## src/rtl/uart_tx_periph_pkg.sv

```systemverilog
// Shared definitions for the memory-mapped UART transmitter: register map,
// STATUS bit positions and the transmit FSM state encoding.
package uart_tx_periph_pkg;

  localparam logic [31:0] UART_BASE_ADDRESS = 32'h1000_0000;

  // Register offsets, as decoded from addr[3:2]
  localparam logic [1:0] UART_TXDATA_OFF = 2'd0;
  localparam logic [1:0] UART_STATUS_OFF = 2'd1;
  localparam logic [1:0] UART_BAUD_OFF   = 2'd2;

  // STATUS register bit indices
  localparam int STAT_BUSY_BIT   = 0;
  localparam int STAT_FULL_BIT   = 1;
  localparam int STAT_EMPTY_BIT  = 2;
  localparam int STAT_OVF_BIT    = 3;
  localparam int STAT_PARITY_BIT = 4;

  typedef enum logic [2:0] {
    UART_TX_IDLE   = 3'd0,
    UART_TX_START  = 3'd1,
    UART_TX_DATA   = 3'd2,
    UART_TX_PARITY = 3'd3,
    UART_TX_STOP   = 3'd4
  } uart_tx_state_e;

endpackage

```

## src/rtl/uart_tx_fifo.sv

```systemverilog
// Synchronous byte FIFO for the UART transmitter. Pointers carry one extra
// wrap bit so full/empty are derived without a separate occupancy counter.
// The caller must not push when full (unless popping the same cycle) and
// must not pop when empty.
module uart_tx_fifo #(
  parameter int DEPTH = 8,
  parameter int WIDTH = 8
) (
  input  logic             clk,
  input  logic             rst_n,
  input  logic             push,
  input  logic [WIDTH-1:0] din,
  input  logic             pop,
  output logic [WIDTH-1:0] dout,
  output logic             full,
  output logic             empty
);

  localparam int AW = $clog2(DEPTH);

  logic [WIDTH-1:0] mem [DEPTH];
  logic [AW:0]      wr_ptr;
  logic [AW:0]      rd_ptr;

  // Advance write/read pointers on push/pop
  always_ff @(posedge clk or negedge rst_n) begin
    if (!rst_n) begin
      wr_ptr <= '0;
      rd_ptr <= '0;
    end else begin
      if (push) wr_ptr <= wr_ptr + 1'b1;
      if (pop)  rd_ptr <= rd_ptr + 1'b1;
    end
  end

  // Storage array write
  // NOTE: the array has no reset; entries are only ever read after being written, so resetting it buys nothing.
  always_ff @(posedge clk) begin
    if (push) mem[wr_ptr[AW-1:0]] <= din;
  end

  assign dout  = mem[rd_ptr[AW-1:0]];
  assign empty = (wr_ptr == rd_ptr);
  assign full  = (wr_ptr[AW] != rd_ptr[AW]) && (wr_ptr[AW-1:0] == rd_ptr[AW-1:0]);

endmodule

```

## src/rtl/uart_tx_periph.sv

```systemverilog
// Memory-mapped 8N1 UART transmitter on the memory-stage bus.
// CPU stores to TXDATA fill an 8-deep FIFO; the FSM serialises bytes LSB
// first. STATUS reports busy/full/empty/overflow; BAUDDIV sets clk cycles
// per bit and is sampled once per frame.
// Optional build macro: UART_TX_PARITY_EN adds an even-parity bit after the
// data bits and sets STATUS[4].
module uart_tx_periph
  import uart_tx_periph_pkg::*;
#(
  parameter int FIFO_DEPTH   = 8,
  parameter int BAUD_DIV_RST = 868,
  parameter int DIV_W        = 16
) (
  input  logic        clk,
  input  logic        rst_n,
  input  logic        uart_sel,
  input  logic        wr_en,
  input  logic [3:0]  addr,
  input  logic [31:0] wdata,
  output logic [31:0] rdata,
  output logic        tx,
  output logic        tx_irq
);

  localparam logic [2:0] S_IDLE   = UART_TX_IDLE;
  localparam logic [2:0] S_START  = UART_TX_START;
  localparam logic [2:0] S_DATA   = UART_TX_DATA;
  localparam logic [2:0] S_STOP   = UART_TX_STOP;
`ifdef UART_TX_PARITY_EN
  localparam logic [2:0] S_PARITY = UART_TX_PARITY;
  localparam logic       PARITY_PRESENT = 1'b1;
`else
  localparam logic       PARITY_PRESENT = 1'b0;
`endif

  logic [1:0]       reg_off;
  logic             wr_stb;
  logic             push_req;
  logic             fifo_push;
  logic             fifo_pop;
  logic             fifo_full;
  logic             fifo_empty;
  logic [7:0]       fifo_dout;
  logic             ovf;
  logic [DIV_W-1:0] baud_div;
  logic [DIV_W-1:0] wr_div;

  logic [2:0]       state;
  logic [DIV_W-1:0] div_sh;
  logic [DIV_W-1:0] baud_cnt;
  logic [2:0]       bit_cnt;
  logic [7:0]       shift;
  logic             bit_done;
  logic             busy;
`ifdef UART_TX_PARITY_EN
  logic             par_bit;
`endif

  logic             unused_bits;
  assign unused_bits = ^{addr[1:0], wdata[31:DIV_W]};

  assign reg_off  = addr[3:2];
  assign wr_stb   = uart_sel && wr_en;
  assign push_req = wr_stb && (reg_off == UART_TXDATA_OFF);
  assign wr_div   = (wdata[DIV_W-1:0] == '0) ? DIV_W'(1) : wdata[DIV_W-1:0];

  assign busy     = (state != S_IDLE);
  assign bit_done = (baud_cnt == '0);

  // A new byte is taken when idle, or on the last STOP cycle so frames run back-to-back.
  assign fifo_pop  = !fifo_empty && ((state == S_IDLE) || ((state == S_STOP) && bit_done));
  // A pop on a full FIFO frees the slot the same cycle, so the push still lands.
  assign fifo_push = push_req && (!fifo_full || fifo_pop);

  uart_tx_fifo #(
    .DEPTH (FIFO_DEPTH),
    .WIDTH (8)
  ) u_fifo (
    .clk   (clk),
    .rst_n (rst_n),
    .push  (fifo_push),
    .din   (wdata[7:0]),
    .pop   (fifo_pop),
    .dout  (fifo_dout),
    .full  (fifo_full),
    .empty (fifo_empty)
  );

  // Register writes: sticky overflow flag and baud divisor
  always_ff @(posedge clk or negedge rst_n) begin
    if (!rst_n) begin
      ovf      <= 1'b0;
      baud_div <= DIV_W'(BAUD_DIV_RST);
    end else begin
      if (wr_stb && (reg_off == UART_STATUS_OFF)) begin
        ovf <= 1'b0;
      end else if (push_req && !fifo_push) begin
        ovf <= 1'b1;
      end
      if (wr_stb && (reg_off == UART_BAUD_OFF)) baud_div <= wr_div;
    end
  end

  // Transmit FSM with per-bit baud counter; divisor is latched once per frame
  always_ff @(posedge clk or negedge rst_n) begin
    if (!rst_n) begin
      state    <= S_IDLE;
      div_sh   <= DIV_W'(1);
      baud_cnt <= '0;
      bit_cnt  <= '0;
      shift    <= '0;
`ifdef UART_TX_PARITY_EN
      par_bit  <= 1'b0;
`endif
    end else if (fifo_pop) begin
      state    <= S_START;
      shift    <= fifo_dout;
      div_sh   <= baud_div;
      baud_cnt <= baud_div - 1'b1;
`ifdef UART_TX_PARITY_EN
      par_bit  <= ^fifo_dout;
`endif
    end else begin
      case (state)
        S_START: begin
          if (bit_done) begin
            state    <= S_DATA;
            bit_cnt  <= '0;
            baud_cnt <= div_sh - 1'b1;
          end else begin
            baud_cnt <= baud_cnt - 1'b1;
          end
        end
        S_DATA: begin
          if (bit_done) begin
            shift    <= shift >> 1;
            baud_cnt <= div_sh - 1'b1;
            if (bit_cnt == 3'd7) begin
`ifdef UART_TX_PARITY_EN
              state <= S_PARITY;
`else
              state <= S_STOP;
`endif
            end else begin
              bit_cnt <= bit_cnt + 3'd1;
            end
          end else begin
            baud_cnt <= baud_cnt - 1'b1;
          end
        end
`ifdef UART_TX_PARITY_EN
        S_PARITY: begin
          if (bit_done) begin
            state    <= S_STOP;
            baud_cnt <= div_sh - 1'b1;
          end else begin
            baud_cnt <= baud_cnt - 1'b1;
          end
        end
`endif
        S_STOP: begin
          if (bit_done) state <= S_IDLE;
          else          baud_cnt <= baud_cnt - 1'b1;
        end
        default: state <= S_IDLE;
      endcase
    end
  end

  // Serial line level from the current FSM state
  always_comb begin
    // NOTE: default assigned first so no path through the case leaves tx unassigned (no latch).
    tx = 1'b1;
    case (state)
      S_START:  tx = 1'b0;
      S_DATA:   tx = shift[0];
`ifdef UART_TX_PARITY_EN
      S_PARITY: tx = par_bit;
`endif
      default:  tx = 1'b1;
    endcase
  end

  assign tx_irq = fifo_empty && !busy;

  // Load data mux, combinational from addr
  always_comb begin
    rdata = '0;
    case (reg_off)
      UART_STATUS_OFF: begin
        rdata[STAT_BUSY_BIT]   = busy;
        rdata[STAT_FULL_BIT]   = fifo_full;
        rdata[STAT_EMPTY_BIT]  = fifo_empty;
        rdata[STAT_OVF_BIT]    = ovf;
        rdata[STAT_PARITY_BIT] = PARITY_PRESENT;
      end
      UART_BAUD_OFF: rdata = 32'(baud_div);
      default:       rdata = '0;
    endcase
  end

endmodule
```

## config.mk

```make
export PLATFORM = asap7
export DESIGN_NAME = uart_tx_periph
export DESIGN_NICKNAME = d
export VERILOG_FILES = /design/src/rtl/uart_tx_periph_pkg.sv /design/src/rtl/uart_tx_fifo.sv /design/src/rtl/uart_tx_periph.sv
export SDC_FILE = /design/constraint.sdc
export NUM_CORES = 1
export LEC_CHECK = 0
export ABC_AREA = 1
export BUFFER_PORTS_ARGS = -buffer_cell BUFx2_ASAP7_75t_R
export CAP_MARGIN = 20
export CELL_PAD_IN_SITES_DETAIL_PLACEMENT = 0
export CELL_PAD_IN_SITES_GLOBAL_PLACEMENT = 1
export CORE_AREA = 0.8 0.8 22.7 14.2
export CORNER = BC
export DETAILED_ROUTE_END_ITERATION = 8
export DIE_AREA = 0 0 23.5 15
export PLACE_DENSITY = 0.82
export SLEW_MARGIN = 20
export SYNTH_ARGS = -nofsm -noshare
export SYNTH_HDL_FRONTEND = slang
export SYNTH_SLANG_ARGS = --single-unit
export TNS_END_PERCENT = 50
```

## constraint.sdc

```tcl
# times in ps, capacitances in fF
create_clock -name clk -period 250 [get_ports clk]
set_input_delay 37.5 -clock clk [delete_from_list [all_inputs] [get_ports clk]]
set_output_delay 37.5 -clock clk [all_outputs]
set_load 2 [all_outputs]
```

==> metrics.txt, run 1 <==
status complete, no violations; Final #Nets 1198; GRT M4 Usage 3.79%; Syn. warnings 1; dpl cells 1202; share of layout cells above drive strength 1 26.2%; DRT Pass-1 Iters 4; Via-to-Cell Ratio 7.10; post-route minimum period 245 ps; hold crit path type in -> reg; # Max-Cap Violations 0; vias in the first global route 7634; DR WL/cell 2.18 um; DP HPWL 2.08 mm; largest net degree at the start of global routing 33; unrepaired setup endpoints after global routing true; cts bufs inserted 17; WL final 2.76 mm; startpoint types flip-flop; Critical Path RT 213 ps; hold path startpoint uart_sel; leak pwr 0.0920 uW; Placed Instance Area 136 um^2; global-route M2 utilization 27.7%; port bufs 39; # clock sinks 135; Clock Pin Slew Worst Setup and Hold Paths 11 ps; CP max-delay cell DFFASRHQNx1; sequential area share after synthesis 36.5%; hold path depth 3; R2R depth 11; CTS Buffer Depth 2; CP Class reg -> out; critical path, cell by cell BUFx3 > AND3x1 > NOR2x1 > INVx1 > BUFx6f > OAI21x1 > BUFx3; R2R setup slack 6 ps; area leader, netlist DFFASRHQNx1; final period utilization 97.8%; Yosys reg bits 135; FP Rows 49; Die Ht 15 um; Root Buffer BUFx8; gr ovfl total 0; Area growth syn-to-layout 18.0%; H-tree levels 4; PwrDens 23500 nW/um^2; initial core utilization 43.2%; Worst-Skew Late Latency 63 ps; design area 147 um^2; die area 353 um^2; first-pass GRT wire length 4.21 mm; WHS Endpoint ovf; critical path capture point type output port; Post-Syn Area 125 um^2; Avg Cell Area, Syn 0.128 um^2; CP max stage delay 46 ps; relative slew slack 63.4%; area share of the largest cell type after synthesis 21.5%; global route hottest layer M2; drc violations 0; TritonCTS clock tree built; die span in x 23.5 um; synth top area cells DFFASRHQNx1, DFFHQNx1, NOR2x1; Total GRT Usage 9.66%; worst r2r src baud_cnt[5]; DR vias 9013; Worst-Margin Slew 117 ps; core outline area 289 um^2; M3 usage 14.4%; cell count after synthesis 974; R2R Path End baud_cnt[0]; fmax 4090 MHz; DRT antenna net count 0; Final Non-Filler Cells 1269; Max VDD drop 0.00727 V; Arr. time, crit path 207 ps; fillers 1484; unique cell type count in the Yosys netlist 36; worst-path fanout max 3; clk_skew 8.96 ps; ANT cells 0; final setup fails 0; IO Pins 74; final hold viol count 0; Final Max Tran Viols 0; drt first-iter violations 198; Most common cell on crit path BUFx3; gpl congestion 0.566
cell families (layout without fill, tap and decap cells):
group | Yosys count | count (layout) | share of synthesized area, %
other cells | 2 | 87 | 0.0700
flops | 135 | 135 | 36.5
compound gates | 262 | 262 | 23.2
buf+inv | 185 | 297 | 8.45
xor+xnor | 36 | 36 | 4.63
simple gates | 354 | 354 | 27.2
stage by stage:
step | hold slack, ps | worst slack (ps) | utilization, % | TNS (ps) | power (uW)
floorplan | 11.7 | -4.25 | - | -66.6 | 2180
CTS | 1.38 | -1.53 | 50.7 | -1.53 | 3470
finish | 3.65 | 5.39 | 51.0 | 0 | 3470
global route | 2.90 | -3.77 | 51.0 | -6.43 | 3560
detailed placement | 37.4 | 1.92 | 47.0 | 0 | 2340
global placement | 36.8 | 3.83 | 47.0 | 0 | 2330
worst max-delay path: cells and delay by family (launching register included):
family | cells | cell delay [ps]
AOI/OAI and AO/OA | 1 | 8
buffers and inverters | 4 | 60
DFF | 1 | 46
and+or+nand+nor | 2 | 34
sequential cells by signal, indices dropped and copies added, names as in the netlist:
name and count:
u_fifo.mem 64, u_fifo.wr_ptr 4, shift 8, state 3, baud_div 16, div_sh 16, bit_cnt 3, ovf 1
baud_cnt 16, u_fifo.rd_ptr 4
report_power, final:
part / total (uW) / internal (uW) / switching, uW
Sequential: 1210 / 1090 / 117
Combinational: 1140 / 506 / 630
Clock: 1120 / 660 / 464
placed cells by master, fill, tap and decap left out, types with 22 or more instances in the layout:
master	n
INVx1	117
TIEHIx1	71
AND3x1	29
AOI21x1	91
AND2x2	22
NAND3x1	23
DFFASRHQNx1	71
BUFx2	57
XOR2x2	33
DFFHQNx1	64
NAND2x1	79
OAI21x1	31
AO21x1	56
OA21x2	51
NOR2x1	163
BUFx3	76
Yosys cell counts:
| cell | count |
|---|---|
| AND2x2 | 24 |
| AND3x1 | 29 |
| AND4x1 | 3 |
| AO21x1 | 56 |
| AO221x1 | 8 |
| AO22x1 | 12 |
| AO32x1 | 1 |
| AOI211x1 | 1 |
| AOI21x1 | 91 |
| AOI22x1 | 5 |
| BUFx12f | 1 |
| BUFx2 | 56 |
| BUFx3 | 5 |
| BUFx4f | 4 |
| BUFx6f | 1 |
| DFFASRHQNx1 | 71 |
| DFFHQNx1 | 64 |
| INVx1 | 118 |
| NAND2x1 | 80 |
| NAND2x2 | 8 |
| NAND3x1 | 23 |
| NOR2x1 | 165 |
| NOR2x2 | 2 |
| NOR3x1 | 8 |
| OA21x2 | 51 |
| OAI21x1 | 31 |
| OAI22x1 | 6 |
| OR2x2 | 3 |
| OR3x1 | 1 |
| OR4x1 | 6 |
| OR5x1 | 2 |
| TIEHIx1 | 1 |
| TIELOx1 | 1 |
| XNOR2x2 | 2 |
| XOR2x1 | 1 |
| XOR2x2 | 33 |
metal layers:
metal | wire length, um | up-vias | share of wire, %
M2 | 1280 | 5011 | 46
M5 | 56 | 4 | 2.0
M7 | 0 | - | 0
M1 | - | 3414 | -
M6 | 0 | 0 | 0
M3 | 1070 | 518 | 39
M4 | 353 | 66 | 13
area by class of cell:
type | instances | area [um^2] | area share [%]
clock inverter | 15 | 2.84 | 1.93
sequential | 135 | 45.6 | 30.9
inverter | 118 | 5.18 | 3.51
multi-input combinational | 652 | 69.1 | 46.9
clock buffer | 17 | 5.31 | 3.60
tie | 87 | 3.81 | 2.58
tap | 98 | 2.86 | 1.94
timing repair buffer | 147 | 12.8 | 8.69
repair_timing:
action / in CTS / in global routing
hold endpoints to repair: 24 / 0
hold buffers: 18 / 0
setup buffers: 11 / 6
gates cloned: 1 / 0
endpoints found under the setup margin: 16 / 45
gates resized for setup: 3 / 7
pin swaps: 3 / 6
worst max path at each step:
| stage | start | to | slack (ps) | cells past startpoint |
|---|---|---|---|---|
| 4_1_cts | state[1] | tx | -2 | 7 |
| 3_3_place_gp | baud_cnt[13] | baud_cnt[0] | 4 | 10 |
| 3_5_place_dp | baud_cnt[13] | baud_cnt[0] | 2 | 10 |
| 5_1_grt | state[1] | tx | -4 | 7 |
| 6_report | state[1] | tx | 5 | 7 |
| 2_1_floorplan | baud_cnt[1] | u_fifo.mem[7][0] | -4 | 11 |
(Power assumes the default switching activity.)
==> inputs of run 2 (changes only) <==
ABC_AREA = not set   (was 1)
CORE_AREA = 0.8 0.8 21.6 13.5   (was 0.8 0.8 22.7 14.2)
DIE_AREA = 0 0 22.4 14.3   (was 0 0 23.5 15)
==> metrics.txt, run 2 <==
Min Hold Slack 5.12 ps; most frequent cells in the layout NAND2x1, DFFASRHQNx1, TIEHIx1; sequential area share after synthesis 40.5%; cts bufs inserted 17; TritonCTS clock tree built; Arr. time, crit path 310 ps; die span in x 22.4 um; cell count after synthesis 841; IO Pins 74; leak pwr 0.0809 uW; Main synth FF type DFFASRHQNx1; first-pass GRT wire length 3.78 mm; Max VDD drop 0.00699 V; critical path capture point type flip-flop; Worst-Margin Slew 145 ps; gpl congestion 0.571; R2R depth 6; ANT cells 0; gr ovfl total 0; post-route minimum period 251 ps; Setup Slack @ Placement 9.92 ps; commonest non-fill, non-tap cell in the layout NAND2x1; CP Class reg -> reg; Via-to-Cell Ratio 7.47; Final Non-Filler Cells 1116; synth top area cells DFFASRHQNx1, DFFHQNx1, NAND2x1; DR vias 8332; Die Ht 14.3 um; Final Max Tran Viols 0; startpoint types flip-flop; initial core utilization 42.6%; clk_skew 9.70 ps; DRT antenna net count 0; fmax 3980 MHz; core outline area 264 um^2; DR WL/cell 2.21 um; FP Rows 47; Worst-Skew Late Latency 68 ps; # Max-Cap Violations 0; Avg Cell Area, Syn 0.134 um^2; hold path startpoint wdata[13]; hold path depth 4; vias in the first global route 7146; share of layout cells above drive strength 1 35.8%; unique cell type count in the Yosys netlist 38; area leader, netlist DFFASRHQNx1; Post-synth ARST share 52.6%; DP HPWL 1.83 mm; port bufs 39; most common cell in the netlist NAND2x1; Critical Path RT 309 ps; final setup fails 2; Syn. warnings 1; Largest register FFs 64; status complete, but fails checks; Total GRT Usage 9.40%; fillers 1373; relative slew slack 54.8%; R2R setup slack -1 ps; worst-path fanout max 63; worst r2r src u_fifo.rd_ptr[1]; Root Buffer BUFx4; die area 320 um^2; drc violations 0; Clock Pin Slew Worst Setup and Hold Paths 14 ps; failing checks negative setup slack; drt first-iter violations 186; Post-Syn Area 112 um^2; final period utilization 100%; largest net degree at the start of global routing 64; Yosys reg bits 135; R2R Path End shift[6]; WL final 2.47 mm; CTS Buffer Depth 2; DRT Pass-1 Iters 4; H-tree levels 4; area share of the largest cell type after synthesis 23.9%; final hold viol count 0; hold crit path type in -> reg; final worst setup slack -1.03 ps; Area growth syn-to-layout 15.8%; # clock sinks 135; Synth top cells by count NAND2x1, DFFASRHQNx1, BUFx2; PwrDens 25400 nW/um^2; dpl cells 1048; Final #Nets 1049; unrepaired setup endpoints after global routing true; WHS Endpoint baud_div[13]
-- run 2: changes by cell type after synthesis, moves of 39 or more --
| cell | previous run | this run |
|---|---|---|
| OA211x2 | 0 | 42 |
| NOR2x1 | 165 | 44 |
| AOI21x1 | 91 | 37 |
| AND3x1 | 29 | 68 |
| INVx1 | 118 | 66 |
-- run 2: routing by layer --
layer / wire, um / track usage [%] / vias up
M7: 0 / 0 / -
M6: 0 / 0 / 0
M5: 45 / 1.90 / 0
M4: 363 / 3.75 / 62
M3: 946 / 14.1 / 608
M2: 1110 / 27.0 / 4558
M1: - / - / 3104
-- run 2: worst max-delay path by stage --
stage / slack, ps / startpoint / to / cells after the start
6_report: -1 / u_fifo.rd_ptr[1] / shift[6] / 6
5_1_grt: -0.8 / u_fifo.rd_ptr[1] / rdata[1] / 5
4_1_cts: 2 / u_fifo.wr_ptr[3] / rdata[2] / 5
3_5_place_dp: 10 / baud_cnt[15] / baud_cnt[4] / 6
3_3_place_gp: 12 / baud_cnt[15] / baud_cnt[4] / 6
2_1_floorplan: 0.5 / baud_cnt[3] / u_fifo.mem[6][1] / 9
-- run 2: cells by family (layout without fill, tap and decap cells) --
family	count (synthesis)	count (layout)	synth area share [%]
compound gates	224	224	21.2
buf+inv	145	241	8.12
other cells	2	87	0.0778
xor+xnor	48	48	6.86
flops	135	135	40.5
simple gates	287	287	23.2
-- run 2: critical path: stages (launching register included) --
cell and delay, ps:
DFFASRHQNx1 47, BUFx3 18, BUFx6f 19, OA211x2 48, OR3x1 26, OA211x2 30, AO21x1 16
-- run 2: what timing repair did --
item | CTS | global route
gates resized for setup | 1 | 3
setup endpoints to repair | 1 | 6
pin swaps | 1 | 9
hold buffers | 30 | 0
hold endpoints to repair | 47 | 0
setup buffers | 5 | 2
-- run 2: where the power goes --
part / switching (uW) / leakage (uW) / internal [uW]
sequential: 163 / 0.0181 / 1130
combinational: 509 / 0.0581 / 639
clock: 390 / 0.00477 / 482
total: 1060 / 0.0809 / 2250
-- run 2: cell type report --
class                      count  area (um^2)  share of cell area, %
tie                           87         3.81                   2.92
inverter                      66         2.89                   2.22
tap                           94         2.74                   2.11
multi-input combinational    559         57.7                   44.3
timing repair buffer         143         11.9                   9.13
clock inverter                13         1.71                   1.31
sequential                   135         45.6                   35.0
clock buffer                  19         3.92                   3.01
-- run 2: through the flow --
stage / utilization (%) / total power, uW / area [um^2] / setup TNS, ps
floorplan: - / 2230 / 116 / 0
global placement: 46.2 / 2420 / 122 / 0
detailed placement: 46.2 / 2420 / 122 / 0
CTS: 49.3 / 3310 / 130 / 0
global route: 49.4 / 3410 / 130 / -0.908
finish: 49.4 / 3310 / 130 / -1.30
==> inputs of run 3 (changes only) <==
CELL_PAD_IN_SITES_DETAIL_PLACEMENT = 1   (was 0)
==> metrics.txt, run 3 (synthesis results as in run 2) <==
status complete, but fails checks; failing checks negative setup slack; Final #Nets 1046; Root Buffer BUFx4; Final Max Tran Viols 0; R2R depth 6; vias in the first global route 7523; critical path, cell by cell BUFx3 > BUFx6f > OA211x2 > OR3x1 > OA211x2 > AO21x1; Via-to-Cell Ratio 7.60; hold crit path type in -> reg; ANT cells 0; # Max-Cap Violations 0; fillers 1752; gr ovfl total 0; fmax 3890 MHz; Worst-Margin Slew 160 ps; final worst setup slack -7.28 ps; largest net degree at the start of global routing 64; post-route minimum period 257 ps; hold path depth 2; WL final 2.70 mm; relative slew slack 50.0%; Largest register FFs 64; Arr. time, crit path 317 ps; CTS Buffer Depth 2; DP HPWL 1.99 mm; DR vias 8457; CP Class reg -> reg; Worst-Skew Late Latency 64 ps; worst-path fanout max 63; Max VDD drop 0.00666 V; Critical Path RT 310 ps; leak pwr 0.0809 uW; Die Ht 14.3 um; share of layout cells above drive strength 1 35.6%; startpoint types flip-flop; cts bufs inserted 17; port bufs 39; final period utilization 103%; Core Util, Final 49.3%; # clock sinks 135; PwrDens 25800 nW/um^2; drc violations 0; initial core utilization 42.6%; Clock Pin Slew Worst Setup and Hold Paths 12 ps; die span in x 22.4 um; Total GRT Usage 10.3%; critical path capture point type flip-flop; DRT Pass-1 Iters 6; DR WL/cell 2.42 um; clk_skew 4.15 ps; TritonCTS clock tree built; dpl cells 1048; first-pass GRT wire length 4.11 mm; final setup fails 3; CP max-delay cell OA211x2; Final Non-Filler Cells 1113; gpl congestion 0.571; IO Pins 74; Most common cell on crit path OA211x2; DRT antenna net count 0; H-tree levels 4; die area 320 um^2; core outline area 264 um^2; FP Rows 47; final hold viol count 0; CP max stage delay 50 ps; most frequent cells in the layout NAND2x1, DFFASRHQNx1, TIEHIx1; Area growth syn-to-layout 15.6%; drt first-iter violations 302; commonest non-fill, non-tap cell in the layout NAND2x1; unrepaired setup endpoints after global routing true
[run 3: per-stage QoR]
stage / setup WS [ps] / cell area [um^2] / setup TNS, ps / hold WS (ps) / total power [uW]
after global routing: -1.20 / 130 / -1.20 / 0.894 / 3460
after detailed placement: 11.1 / 122 / 0 / 37.6 / 2440
after CTS: 0.537 / 130 / 0 / 0.0209 / 3360
after global placement: 11.9 / 122 / 0 / 36.6 / 2420
final: -7.28 / 130 / -15.0 / 2.79 / 3360
after floorplan: 0.502 / 116 / 0 / 11.7 / 2230
[run 3: routing by layer]
metal | vias up | wire (um) | GRT usage, %
M3 | 590 | 1140 | 17.0
M7 | - | 0 | 0
M2 | 4699 | 1180 | 28.6
M1 | 3098 | - | -
M4 | 68 | 338 | 3.56
M6 | 0 | 3 | 0
M5 | 2 | 38 | 1.44
[run 3: worst paths after layout]
check / startpoint / slack (ps) / endpoint
min in group asynchronous: rst_n / 8 / shift[5]
worst max register to register: u_fifo.rd_ptr[1] / -7 / shift[6]
worst max-delay path: u_fifo.rd_ptr[1] / -7 / shift[6]
worst min register to register: u_fifo.mem[6][0] / 38 / u_fifo.mem[6][0]
max in group asynchronous: rst_n / 164 / div_sh[8]
worst min-delay path: wdata[1] / 3 / baud_div[1]
[run 3: final cells by class]
type | count | area, um^2 | share of cell area, %
Multi-Input combinational cell | 559 | 57.8 | 44.4
Sequential cell | 135 | 45.6 | 35.0
Timing Repair Buffer | 140 | 11.6 | 8.90
Clock buffer | 25 | 4.84 | 3.72
Tie cell | 87 | 3.81 | 2.93
Inverter | 66 | 2.89 | 2.22
Tap cell | 94 | 2.74 | 2.11
Clock inverter | 7 | 0.846 | 0.650
[run 3: report_power, final]
part / switching, uW / total, uW / leakage, uW / internal (uW)
Clock: 355 / 908 / 0.00503 / 552
Combinational: 522 / 1160 / 0.0578 / 635
Sequential: 167 / 1300 / 0.0181 / 1130
Total: 1040 / 3360 / 0.0809 / 2320
[run 3: what timing repair did]
item,in CTS,in global routing
endpoints found under the setup margin,1,4
gates resized for setup,1,3
endpoints found under the hold margin,34,8
hold buffers,24,4
pin swaps,2,6
setup buffers,4,2
[run 3: critical path, delay by kind of cell, from the launching register on]
| kind | cells | cell delay [ps] |
|---|---|---|
| AND/OR/NAND/NOR | 1 | 26 |
| buffers and inverters | 2 | 37 |
| AO/OA/AOI/OAI | 3 | 96 |
| flip-flops | 1 | 46 |
